==> config.mk <==
export PLATFORM = ihp-sg13g2
export DESIGN_NAME = axi4lite_csr_bridge
export DESIGN_NICKNAME = d
export VERILOG_FILES = /design/src/rtl/axi4lite_csr_bridge.sv
export SDC_FILE = /design/constraint.sdc
export NUM_CORES = 1
export LEC_CHECK = 0
export BUFFER_PORTS_ARGS = -buffer_cell sg13g2_buf_4
export CORE_MARGIN = 20
export CORE_UTILIZATION = 56
export CTS_CLUSTER_SIZE = 5
export DETAILED_ROUTE_END_ITERATION = 16
export HOLD_SLACK_MARGIN = 0.15
export PLACE_DENSITY = 0.95
export RECOVER_POWER = 100
export SLEW_MARGIN = 0
export SYNTH_ARGS = -nofsm -noshare
export SYNTH_HDL_FRONTEND = slang
export SYNTH_SLANG_ARGS = --single-unit
==> constraint.sdc <==
create_clock -name clk -period 2.6 [get_ports clk]
set_input_delay 0 -clock clk [delete_from_list [all_inputs] [get_ports clk]]
set_output_delay 0 -clock clk [all_outputs]
set_load 0.05 [all_outputs]
==> src/rtl/axi4lite_csr_bridge.sv <==
// rtl/axi4lite_csr_bridge.sv - AXI4-Lite slave front-end issuing single-beat CSR request/ack transfers
//
// Purpose: captures AXI4-Lite AW, W and AR beats into one-entry slots and
// arbitrates round-robin between complete writes and reads. It decodes the
// address window, runs one CSR request at a time, and returns B/R responses.
// Out-of-window accesses never reach the CSR bus and complete with SLVERR.
//
// Ports:
//   clk, rst              single rising-edge clock, synchronous active-high reset
//   s_axi_aw*             write address channel (awprot ignored)
//   s_axi_w*              write data channel
//   s_axi_b*              write response channel
//   s_axi_ar*             read address channel (arprot ignored)
//   s_axi_r*              read data channel
//   csr_req/wr/addr/      CSR request; held stable until csr_ack
//   wdata/wstrb
//   csr_ack/rdata/err     CSR completion; rdata/err valid with csr_ack
//
// Build option: define AXI4LITE_CSR_TIMEOUT_EN to abandon a CSR request that
// has not been acknowledged within TIMEOUT_CYCLES cycles (SLVERR, rdata 0).

module axi4lite_csr_bridge #(
  parameter int                    DATA_WIDTH     = 32,
  parameter int                    ADDR_WIDTH     = 32,
  parameter int                    CSR_ADDR_WIDTH = 32,
  parameter logic [ADDR_WIDTH-1:0] BASE_ADDR      = 32'h4000_0000,
  parameter int                    WINDOW_BYTES   = 4096,
  parameter int                    TIMEOUT_CYCLES = 16
) (
  input  logic                      clk,
  input  logic                      rst,
  input  logic [ADDR_WIDTH-1:0]     s_axi_awaddr,
  input  logic [2:0]                s_axi_awprot,
  input  logic                      s_axi_awvalid,
  output logic                      s_axi_awready,
  input  logic [DATA_WIDTH-1:0]     s_axi_wdata,
  input  logic [DATA_WIDTH/8-1:0]   s_axi_wstrb,
  input  logic                      s_axi_wvalid,
  output logic                      s_axi_wready,
  output logic [1:0]                s_axi_bresp,
  output logic                      s_axi_bvalid,
  input  logic                      s_axi_bready,
  input  logic [ADDR_WIDTH-1:0]     s_axi_araddr,
  input  logic [2:0]                s_axi_arprot,
  input  logic                      s_axi_arvalid,
  output logic                      s_axi_arready,
  output logic [DATA_WIDTH-1:0]     s_axi_rdata,
  output logic [1:0]                s_axi_rresp,
  output logic                      s_axi_rvalid,
  input  logic                      s_axi_rready,
  output logic                      csr_req,
  output logic                      csr_wr,
  output logic [CSR_ADDR_WIDTH-1:0] csr_addr,
  output logic [DATA_WIDTH-1:0]     csr_wdata,
  output logic [DATA_WIDTH/8-1:0]   csr_wstrb,
  input  logic                      csr_ack,
  input  logic [DATA_WIDTH-1:0]     csr_rdata,
  input  logic                      csr_err
);

  localparam int STRB = DATA_WIDTH / 8;
  localparam logic [ADDR_WIDTH:0]       WIN_LIMIT = (ADDR_WIDTH + 1)'(WINDOW_BYTES);
  localparam logic [CSR_ADDR_WIDTH-1:0] WORD_MASK = ~CSR_ADDR_WIDTH'(STRB - 1);
  localparam logic [1:0] RESP_OKAY   = 2'b00;
  localparam logic [1:0] RESP_SLVERR = 2'b10;

  if (!(DATA_WIDTH == 32 || DATA_WIDTH == 64)) begin : g_bad_data_width
    $error("DATA_WIDTH must be 32 or 64");
  end
  if (CSR_ADDR_WIDTH > ADDR_WIDTH) begin : g_bad_csr_addr_width
    $error("CSR_ADDR_WIDTH must not exceed ADDR_WIDTH");
  end
  if (WINDOW_BYTES < 1 || (WINDOW_BYTES & (WINDOW_BYTES - 1)) != 0) begin : g_bad_window
    $error("WINDOW_BYTES must be a power of two");
  end
  if (TIMEOUT_CYCLES < 1) begin : g_bad_timeout
    $error("TIMEOUT_CYCLES must be at least 1");
  end

  typedef enum logic [2:0] {S_IDLE, S_CSR_WR, S_CSR_RD, S_WR_RESP, S_RD_RESP} state_t;
  state_t state_q, state_d;

  // live_q keeps every ready low while in reset and for the reset edge itself
  logic                      live_q;
  logic                      aw_full_q, w_full_q, ar_full_q;
  logic [ADDR_WIDTH-1:0]     aw_addr_q, ar_addr_q;
  logic [DATA_WIDTH-1:0]     w_data_q;
  logic [STRB-1:0]           w_strb_q;
  logic                      last_wr_q;
  logic                      hit_q;
  logic                      csr_wr_q;
  logic [CSR_ADDR_WIDTH-1:0] csr_addr_q;
  logic [DATA_WIDTH-1:0]     csr_wdata_q;
  logic [STRB-1:0]           csr_wstrb_q;
  logic [1:0]                resp_q;
  logic [DATA_WIDTH-1:0]     rdata_q;

  logic                  aw_hs_c, w_hs_c, ar_hs_c;
  logic                  wr_elig_c, rd_elig_c, grant_wr_c, grant_rd_c;
  logic [ADDR_WIDTH-1:0] req_addr_c, offset_c;
  logic                  in_win_c;
  logic                  in_csr_c, csr_done_c, tmo_c, req_c;
  logic                  unused_c;

  assign unused_c = ^{s_axi_awprot, s_axi_arprot};

  assign s_axi_awready = live_q && !aw_full_q;
  assign s_axi_wready  = live_q && !w_full_q;
  assign s_axi_arready = live_q && !ar_full_q;
  assign aw_hs_c = s_axi_awvalid && s_axi_awready;
  assign w_hs_c  = s_axi_wvalid  && s_axi_wready;
  assign ar_hs_c = s_axi_arvalid && s_axi_arready;

  // Round-robin: on a tie the side not granted last time wins (reset = write first)
  assign wr_elig_c  = aw_full_q && w_full_q;
  assign rd_elig_c  = ar_full_q;
  assign grant_wr_c = (state_q == S_IDLE) && wr_elig_c && (!rd_elig_c || !last_wr_q);
  assign grant_rd_c = (state_q == S_IDLE) && rd_elig_c && !grant_wr_c;

  // Decode via the offset so BASE_ADDR+WINDOW_BYTES never has to be formed
  assign req_addr_c = grant_wr_c ? aw_addr_q : ar_addr_q;
  assign offset_c   = req_addr_c - BASE_ADDR;
  assign in_win_c   = (req_addr_c >= BASE_ADDR) && ({1'b0, offset_c} < WIN_LIMIT);

  // A miss still passes through CSR_WR/CSR_RD for one cycle with csr_req low,
  // which keeps miss and best-case hit responses on the same edge
  assign in_csr_c   = (state_q == S_CSR_WR) || (state_q == S_CSR_RD);
  assign csr_done_c = in_csr_c && (!hit_q || csr_ack || tmo_c);

`ifdef AXI4LITE_CSR_TIMEOUT_EN
  localparam int TW = $clog2(TIMEOUT_CYCLES + 1);
  logic [TW-1:0] tmo_cnt_q;

  always_ff @(posedge clk) begin
    if (rst || !req_c) tmo_cnt_q <= '0;
    else               tmo_cnt_q <= tmo_cnt_q + TW'(1);
  end

  // Fires in the TIMEOUT_CYCLES-th request cycle if no ack has come
  assign tmo_c = req_c && !csr_ack && (tmo_cnt_q == TW'(TIMEOUT_CYCLES - 1));
`else
  assign tmo_c = 1'b0;
`endif

  // FSM: state register
  always_ff @(posedge clk) begin
    if (rst) state_q <= S_IDLE;
    else     state_q <= state_d;
  end

  // FSM: next state
  always_comb begin
    state_d = state_q;
    case (state_q)
      S_IDLE: begin
        if (grant_wr_c)      state_d = S_CSR_WR;
        else if (grant_rd_c) state_d = S_CSR_RD;
      end
      S_CSR_WR:  if (csr_done_c)   state_d = S_WR_RESP;
      S_CSR_RD:  if (csr_done_c)   state_d = S_RD_RESP;
      S_WR_RESP: if (s_axi_bready) state_d = S_IDLE;
      S_RD_RESP: if (s_axi_rready) state_d = S_IDLE;
      default:                     state_d = S_IDLE;
    endcase
  end

  // FSM: outputs
  always_comb begin
    req_c        = 1'b0;
    s_axi_bvalid = 1'b0;
    s_axi_rvalid = 1'b0;
    case (state_q)
      S_CSR_WR, S_CSR_RD: req_c        = hit_q;
      S_WR_RESP:          s_axi_bvalid = 1'b1;
      S_RD_RESP:          s_axi_rvalid = 1'b1;
      default: ;
    endcase
  end

  assign csr_req     = req_c;
  assign csr_wr      = csr_wr_q;
  assign csr_addr    = csr_addr_q;
  assign csr_wdata   = csr_wdata_q;
  assign csr_wstrb   = csr_wstrb_q;
  assign s_axi_bresp = resp_q;
  assign s_axi_rresp = resp_q;
  assign s_axi_rdata = rdata_q;

  // Capture slots, request registers and response payload
  always_ff @(posedge clk) begin
    if (rst) begin
      live_q      <= 1'b0;
      aw_full_q   <= 1'b0;
      w_full_q    <= 1'b0;
      ar_full_q   <= 1'b0;
      aw_addr_q   <= '0;
      ar_addr_q   <= '0;
      w_data_q    <= '0;
      w_strb_q    <= '0;
      last_wr_q   <= 1'b0;
      hit_q       <= 1'b0;
      csr_wr_q    <= 1'b0;
      csr_addr_q  <= '0;
      csr_wdata_q <= '0;
      csr_wstrb_q <= '0;
      resp_q      <= RESP_OKAY;
      rdata_q     <= '0;
    end else begin
      live_q <= 1'b1;
      if (aw_hs_c) begin
        aw_full_q <= 1'b1;
        aw_addr_q <= s_axi_awaddr;
      end
      if (w_hs_c) begin
        w_full_q <= 1'b1;
        w_data_q <= s_axi_wdata;
        w_strb_q <= s_axi_wstrb;
      end
      if (ar_hs_c) begin
        ar_full_q <= 1'b1;
        ar_addr_q <= s_axi_araddr;
      end
      // Slots free as the transaction moves to its response state
      if (csr_done_c && state_q == S_CSR_WR) begin
        aw_full_q <= 1'b0;
        w_full_q  <= 1'b0;
      end
      if (csr_done_c && state_q == S_CSR_RD) begin
        ar_full_q <= 1'b0;
      end
      if (grant_wr_c || grant_rd_c) begin
        last_wr_q   <= grant_wr_c;
        hit_q       <= in_win_c;
        csr_wr_q    <= grant_wr_c;
        csr_addr_q  <= in_win_c ? (offset_c[CSR_ADDR_WIDTH-1:0] & WORD_MASK) : '0;
        csr_wdata_q <= grant_wr_c ? w_data_q : '0;
        csr_wstrb_q <= grant_wr_c ? w_strb_q : '0;
      end
      if (csr_done_c) begin
        resp_q  <= (hit_q && csr_ack && !csr_err) ? RESP_OKAY : RESP_SLVERR;
        rdata_q <= (hit_q && csr_ack && !csr_wr_q) ? csr_rdata : '0;
      end
    end
  end

endmodule

# Word-level counts from Yosys, hierarchy flattened
# Index checks and enable logic that the tools add are counted.
# word_totals
ff_bits,211
mem_bits_rw,0
latchBits,0
romBits,0
n_memories,0
inputBits,147
# classes
n_mul,0
reduce_logical,34
bitwise_logic,0
add_sub_neg,1
n_shift,0
n_lt_le_gt_ge,2
n_mux,17
div,0
eq_ne,9
# op_table
operator,count
2-to-1 mux 32 bit,4
greater-or-equal comparator 32 x 31 -> 1 bit (second input constant),1
less-than comparator 32 x 13 -> 1 bit (second input constant),1
subtractor 32 x 31 -> 32 bit (second input constant),1
logical AND 1 bit,18
2-to-1 mux 3 bit,6
case mux 3 bit (5 select lines),1
inequality test 2 bit (second input constant),4
logical NOT 1 bit,7
equality test 3 x 2 -> 1 bit (second input constant),2
OR reduction 2 bit,3
AND reduction 5 bit,1
logical OR 1 bit,4
2-to-1 mux 1 bit,4
2-to-1 mux 4 bit,1
equality test 3 x 1 -> 1 bit (second input constant),1
equality test 3 bit (second input constant),1
logical NOT 3 bit,1
inequality test 3 bit (second input constant),1
2-to-1 mux 2 bit,1

# Logic depth before layout (Yosys ltp)
# Gate-level depths: netlist of run 1.
# depth
ltp_word,8
ltp_mapped,8

# Least setup slack after synthesis of run 1
# Ideal clock, no wire load.
# synth_path
path_type,register to register
from,reg live_q
to,reg ar_addr_q[11]
setup_slack_ps,1361
arrival_time_ps,1113
n_path_buf,2
stages_incl_launch_ff,7
setup_time_ps,126
required_ps,2474
synth_period_minus_slack_ps,1239
path_cell_list,dfrbpq_1 -> nor2b_1 -> and2_1 -> buf_1 -> buf_1 -> nand2_1 -> a21oi_1
# synth_via
elab_chain_len,2
# synth_lines
item,line,text
from (decl),84,logic live_q;
from (signal assigned),192,live_q <= 1'b0;
from (signal assigned),209,live_q <= 1'b1;
logical AND 1 bit,109,assign s_axi_arready = live_q && !ar_full_q;
net s_axi_arready,46,"output logic s_axi_arready,"
logical AND 1 bit,112,assign ar_hs_c = s_axi_arvalid && s_axi_arready;
to (signal assigned),221,ar_addr_q <= s_axi_araddr;
to (decl),86,"logic [ADDR_WIDTH-1:0] aw_addr_q, ar_addr_q;"
# The timed path passes the listed nets, and every way through them passes these cells.
# A chain may end at the register's enable or synchronous reset.

# Worst setup path after layout of run 1
# layout_path
from,reg live_q
to,reg aw_addr_q[6]
# layout_via
elab_chain_len,2
# layout_lines
item,line,text
logical AND 1 bit,107,assign s_axi_awready = live_q && !aw_full_q;
logical AND 1 bit,110,assign aw_hs_c = s_axi_awvalid && s_axi_awready;
to (signal assigned),212,aw_addr_q <= s_axi_awaddr;
to (decl),86,
# Every way passes these cells.

==> metrics, run 1 <==
# port buffers 223; n_taps 0; sequential area share after synthesis 0.6067; global-route usage over all layers 0.1845; CTS tree done; worst slew pin tran 0.5040 ns; vias in the first global route 9655; Reg area 9014 µm²; max_slew headroom 0.7990; Clock Skews 0.01187 ns; fin crit period 2.038 ns; Reg power frac 0.525; Initial Utilization 0.5752; Avg Vias per Cell 6.554; Pwr per Cell Area 319.0 nW/µm²; H-tree levels 5; post-synth top area share 0.6067; Yosys warning total 1; die area 41160 µm²; Area growth, synth to finish 59.38%; via count 10165; final cycle utilization of the critical path 0.7838; Final Hold Viols 0; switching share of power 0.1943; Sw Pwr 1.468 mW; Tot Pwr 7.555 mW; most frequent CP cell dlygate4sd3_1; Crit. End Element flop; Slew Viols, Final 0; die height 202.9 µm; synth unique cells 29; path type of the worst setup path reg2reg; clock-pin slew on the worst setup and hold paths 0.03 ns; count leader, synth nand2_1; DP HPWL 27.09 mm; area leader, netlist dfrbpq_1; share of cells above drive strength 1 0.1186; failing checks fanout limit; Finished Cell Area 23680 µm²; Clock power frac 0.385; clk buf depth 3; max-cap violations 0; max-fanout violation count 1; Mapped Cells 857; Chip Width 202.9 µm; final setup TNS 0 ns; Post-DP Area 19320 µm²; Hold Path Class in2reg; Worst VDD drop 12.95 mV; DRC violations left 0; Antenna Violating Nets Remaining 0; CP Data Required Time 2.85 ns; drt pass-1 iters 5; Final nets 1692; routability cong. 0.5702; Mean Syn Cell Area 17.34 µm²; Detail Route Metal4 WL 9.532 mm; first-pass GRT wire length 83.61 mm; Critical Path Max Stage Delay 0.43 ns; Yosys reg bits 184; final core occ 0.9167; outcome finished, violations left; postcts setup bufs 0; core area 25830 µm²; Slowest cell on crit path dlygate4sd3_1; Clk Latency, worst-skew pair 0.38 ns; ant diodes 0; TritonCTS buffer count 49; RSZ-0062 raised after global routing false; Primary FF master, synth dfrbpq_1; Logic pwr share 0.090; Root Buffer buf_8; global route overflow 0; multi-input logic area 4872 µm²; setup violation total in the final timing report 0; Min Hold Slack 0.1773 ns; Metal2 WL 28.77 mm; Internal 6.086 mW; PostCTS Resize Cnt 0; Area contributors post-synth dfrbpq_1, nand2_1, a21oi_1, buf_1, a22oi_1; final WL 58.00 mm; Metal3 WL 19.57 mm; Iter 0 DRT Violations 1427; Leakage 405.7 nW; Synth Cell Area 14860 µm²; Commonest cells post-synth nand2_1, dfrbpq_1, a21oi_1, buf_1, nor2_1; I/O pins 258; pin count of the biggest net entering global routing 17; Max Fclk 0.4907 GHz; Fill cells 557; Sink Count 184; worst-path fanout max 8; WP data arrival 2.29 ns; CP Launch Type flop; CTS Hold Bufs 213; routed len/inst 37.39 µm; critical path, cell by cell nor2b_1, and2_1, buf_1, nand2_1, dlygate4sd3_1, a21oi_1, dlygate4sd3_1; antenna violations before repair 0; FP Rows 42
## cells by family after synthesis
kind of cell,Yosys count,share of synthesized area
compound gates,190,0.1212
xor+xnor,1,0.0009770
buf+inv,98,0.06302
flops,184,0.6067
mux,11,0.01343
other cells,2,0.0009770
simple gates,371,0.1937
## critical path: cells and delay by family (launching register included)
| family | cells | cell delay (ns) |
|---|---|---|
| compound gates | 1 | 0.12 |
| flops | 1 | 0.22 |
| simple gates | 3 | 0.51 |
| buf+inv | 3 | 1.06 |
## stage by stage
step           worst slack, ns  cells
2_1_floorplan            1.361   1063
3_3_place_gp             1.127   1281
3_5_place_dp             1.040   1281
4_1_cts                 0.8132   1551
5_1_grt                 0.5147   1551
6_report                0.5622   1551
## sequential cells by signal (all words and copies together) (netlist names)
name and cells:
ar_addr_q 30, last_wr_q 1, s_axi_bresp 1, hit_q 1, w_data_q 32, w_full_q 1, csr_wdata 32, csr_addr 10
live_q 1, csr_wstrb 4, w_strb_q 4, s_axi_rdata 32, state_q 3, ar_full_q 1, aw_addr_q 30, aw_full_q 1
## final cells by class
cell class,count,share of cell area
Multi-Input combinational cell,573,0.2057
Tie cell,208,0.06375
Clock inverter,8,0.001839
Timing Repair Buffer,522,0.2829
Inverter,7,0.001609
Clock buffer,49,0.06352
Sequential cell,184,0.3806
## final timing paths
path,start,to,slack [ns],depth (start not counted)
max,live_q,aw_addr_q[6],0.56,7
min,s_axi_araddr[24],ar_addr_q[24],0.18,4
max reg2reg,live_q,aw_addr_q[6],0.56,7
min reg2reg,s_axi_rdata[1],s_axi_rdata[1],0.30,2
## power groups by stage
stage               clock, mW  combinational, mW  sequential (mW)
floorplan                   0              0.252             3.99
global placement            0              0.402             3.99
detailed placement          0              0.414             3.99
CTS                      2.74              0.605             3.96
global route             3.00              0.716             3.97
finish                   2.91              0.683             3.96
## placed cells by master, fill, tap and decap left out, drive strengths merged
| cell type | n |
|---|---|
| nor2 | 46 |
| nand3 | 33 |
| dfrbpq | 184 |
| tielo | 24 |
| nor2b | 9 |
| nand2 | 253 |
| a22oi | 37 |
| nor4 | 8 |
| o21ai | 17 |
| nand4 | 2 |
| a21oi | 134 |
| and4 | 2 |
| and2 | 6 |
| dlygate4sd3 | 213 |
| xnor2 | 1 |
| inv | 15 |
| mux2 | 11 |
| a221oi | 2 |
| and3 | 1 |
| nor3 | 7 |
| nand2b | 4 |
| tiehi | 184 |
| buf | 358 |
## per-layer routing
metal	vias to the layer above	share of wire	track usage
Metal2	4950	0.50	0.5051
Metal3	1023	0.34	0.2104
Metal4	13	0.16	0.06389
Metal1	4179	-	-
Metal5	-	0.0022	0.001171
Power figures use the tool's default switching activity.
==> run 2, diff against run 1 <==
- ABC_AREA: default -> 1
- CORE_UTILIZATION: 56 -> 52
- PLACE_DENSITY: 0.95 -> 0.92
- clock period: 2.6 -> 2 ns (I/O delays scaled with it)
==> metrics, run 2 <==
routability cong. 0.5763 (was 0.5702); Top Metal Used Metal5 (unchanged); FF-to-FF setup slack 0.16 ns (was 0.56 ns); max_slew headroom 0.7912 (was 0.7990); CTS tree done (unchanged); die height 213.0 µm (was 202.9 µm); setup violation total in the final timing report 0 (unchanged); path type of the worst setup path in2reg (was reg2reg); crit path from rst (was live_q); Area growth, synth to finish 53.83% (was 59.38%); Clk Latency, worst-skew pair 0.38 ns (about the same); max-fanout violation count 1 (unchanged); Yosys reg bits 184 (unchanged); Hold Path Class in2reg (unchanged); antenna violations before repair 0 (unchanged); Max Fclk 0.5328 GHz; pin count of the biggest net entering global routing 17 (unchanged); Finished Cell Area 23950 µm² (was 23680 µm²); post-synthesis compound-gate area fraction 0.1884 (was 0.1212); clk buf depth 3 (unchanged); area leader, netlist dfrbpq_1 (unchanged); postcts setup bufs 0 (unchanged); Iter 0 DRT Violations 801 (was 1427); ant diodes 0 (unchanged); Synth Cell Area 15570 µm² (was 14860 µm²); Detail Route Metal4 WL 4.933 mm (was 9.532 mm); Root Buffer buf_8 (unchanged); final WL 48.52 mm (was 58.00 mm); DRC violations left 0 (unchanged); failing checks fanout limit (unchanged); Post-DP Area 20020 µm² (was 19320 µm²); Initial Utilization 0.5296 (was 0.5752); post-synthesis mux area share 0 (was 0.01343); largest family of logic cells by synthesized area compound AO/OA/AOI/OAI gates (was simple AND/OR/NAND/NOR gates); Primary FF master, synth dfrbpq_1 (unchanged); worst-path fanout max 8 (unchanged); Commonest cells post-synth dfrbpq_1, a21oi_1, inv_1, o21ai_1, nor2_1 (was nand2_1, dfrbpq_1, a21oi_1, buf_1, nor2_1); n_taps 0 (unchanged); CP Data Required Time 2.26 ns (was 2.85 ns); final cycle utilization of the critical path 0.9384; vias in the first global route 9051 (was 9655); Yosys warning total 1 (unchanged); Final nets 1716 (was 1692); clock-pin slew on the worst setup and hold paths 0.03 ns (about the same); Area contributors post-synth dfrbpq_1, a21oi_1, o21ai_1, inv_1, a21oi_2 (was dfrbpq_1, nand2_1, a21oi_1, buf_1, a22oi_1); Cell Count, Final, Fillers Out 1575 (was 1551); share of cells above drive strength 1 0.1651 (was 0.1186); hold endpoint s_axi_rdata[22] (was ar_addr_q[24]); Final Hold Viols 0 (unchanged); CP Launch Type input pin (was flop); PostCTS Resize Cnt 0 (unchanged); via count 9174 (was 10165); Worst Hold Launch csr_rdata[22] (was s_axi_araddr[24]); max-cap violations 0 (unchanged); Tot Pwr 12.37 mW (was 7.555 mW); routed len/inst 30.81 µm (was 37.39 µm); synth unique cells 27 (was 29); # port buffers 223 (unchanged); Sink Count 184 (unchanged); first-pass GRT wire length 71.76 mm (was 83.61 mm); worst reg2reg endpoint ar_addr_q[2] (was aw_addr_q[6]); outcome finished, violations left (unchanged); Avg Vias per Cell 5.825 (was 6.554); core area 29390 µm² (was 25830 µm²); post-synth top area share 0.5791 (was 0.6067); Mean Syn Cell Area 17.47 µm² (was 17.34 µm²); commonest non-fill, non-tap cell in the layout dlygate4sd3_1 (was nand2_1); Mapped Cells 891 (was 857); I/O pins 258 (unchanged); Hold Path Stages 4 (unchanged); WP data arrival 2.13 ns (was 2.29 ns); fraction of the mapped netlist area in simple logic gates 0.1281 (was 0.1937); final setup TNS 0 ns (unchanged); Slew Viols, Final 0 (unchanged); Chip Width 213.0 µm (was 202.9 µm); Worst R2R Start live_q (unchanged); count leader, synth dfrbpq_1 (was nand2_1); FP Rows 45 (was 42); worst slew pin tran 0.5237 ns (was 0.5040 ns); most frequent cells in the layout dlygate4sd3_1, dfrbpq_1, tiehi, buf_1, buf_4 (was nand2_1, dlygate4sd3_1, dfrbpq_1, tiehi, buf_1); H-tree levels 5 (unchanged); Crit. End Element flop (unchanged); fin crit period 1.877 ns; Clock Skews 0.007832 ns (was 0.01187 ns); RSZ-0062 raised after global routing false (unchanged); sequential area share after synthesis 0.5791 (was 0.6067); Metal3 WL 17.73 mm (was 19.57 mm); Post-Place Cells 1322 (was 1281); die area 45380 µm² (was 41160 µm²); Metal2 WL 25.82 mm (was 28.77 mm); global route overflow 0 (unchanged); TritonCTS buffer count 49 (unchanged); Leakage 590.0 nW (was 405.7 nW); Worst VDD drop 6.271 mV (was 12.95 mV); DP HPWL 27.76 mm (was 27.09 mm); Register-to-Register Path Depth 8 (was 7); Antenna Violating Nets Remaining 0 (unchanged); global-route usage over all layers 0.1430 (was 0.1845); post-synthesis xor/xnor area fraction 0 (was 0.0009770); drt pass-1 iters 5 (unchanged); Pwr per Cell Area 516.4 nW/µm² (was 319.0 nW/µm²)
==> run 2: critical path, cell delays in order <==
cell and delay [ns]:
dlygate4sd3_1 0.37, buf_4 0.11, inv_2 0.08, buf_1 0.22
buf_1 0.22, buf_1 0.20, o21ai_1 0.06, dlygate4sd3_1 0.40
a21oi_1 0.08, dlygate4sd3_1 0.38
==> run 2: what timing repair did <==
action | 4_1_cts | 5_1_grt
hold endpoints to repair | 143 | 0
hold buffers | 196 | 0
setup endpoints to repair | 0 | 0
==> run 2: layer usage <==
metal   up-vias  GRT usage
Metal1     4230          -
Metal2     4361     0.3952
Metal3      577     0.1776
Metal4        6    0.02854
Metal5        -          0
==> run 2: worst max-delay path by stage <==
| stage | slack (ns) | end | cells past startpoint |
|---|---|---|---|
| floorplan | 0.70 | state_q[0] | 7 |
| global placement | 0.65 | s_axi_rdata[31] | 8 |
| detailed placement | 0.62 | aw_addr_q[16] | 7 |
| CTS | 0.19 | aw_addr_q[19] | 7 |
| global route | 0.05 | aw_addr_q[19] | 7 |
| finish | 0.12 | aw_addr_q[19] | 10 |
==> run 2: power by group <==
group          switching (mW)  internal (mW)  total, mW
Sequential              0.209           5.68       5.89
Combinational            1.86           1.01       2.88
Clock                    1.21           2.39       3.60
==> run 2: area by class of cell <==
class | count | area (µm²)
Clock buffer | 49 | 1504
Fill cell | 972 | 5445
Tie cell | 208 | 1510
Inverter | 112 | 645.9
Multi-Input combinational cell | 503 | 4756
Timing Repair Buffer | 511 | 6476
Sequential cell | 184 | 9014
Clock inverter | 8 | 43.55
==> run 2: cell families (layout without fill, tap and decap cells) <==
group                  Yosys count  in the layout
AOI/OAI and AO/OA              293            293
buffers and inverters          202            680
and+or+nand+nor                210            210
other                            2            208
DFF                            184            184
==> run 2: per-stage QoR <==
stage	utilization	hold WS, ns	setup WS [ns]
5_1_grt	0.8148	0.1742	0.04795
3_5_place_dp	0.6812	0.1849	0.6173
2_1_floorplan	-	0.1145	0.6952
3_3_place_gp	0.6812	0.1808	0.6538
6_report	0.8148	0.1954	0.1231
4_1_cts	0.8428	0.1501	0.1885
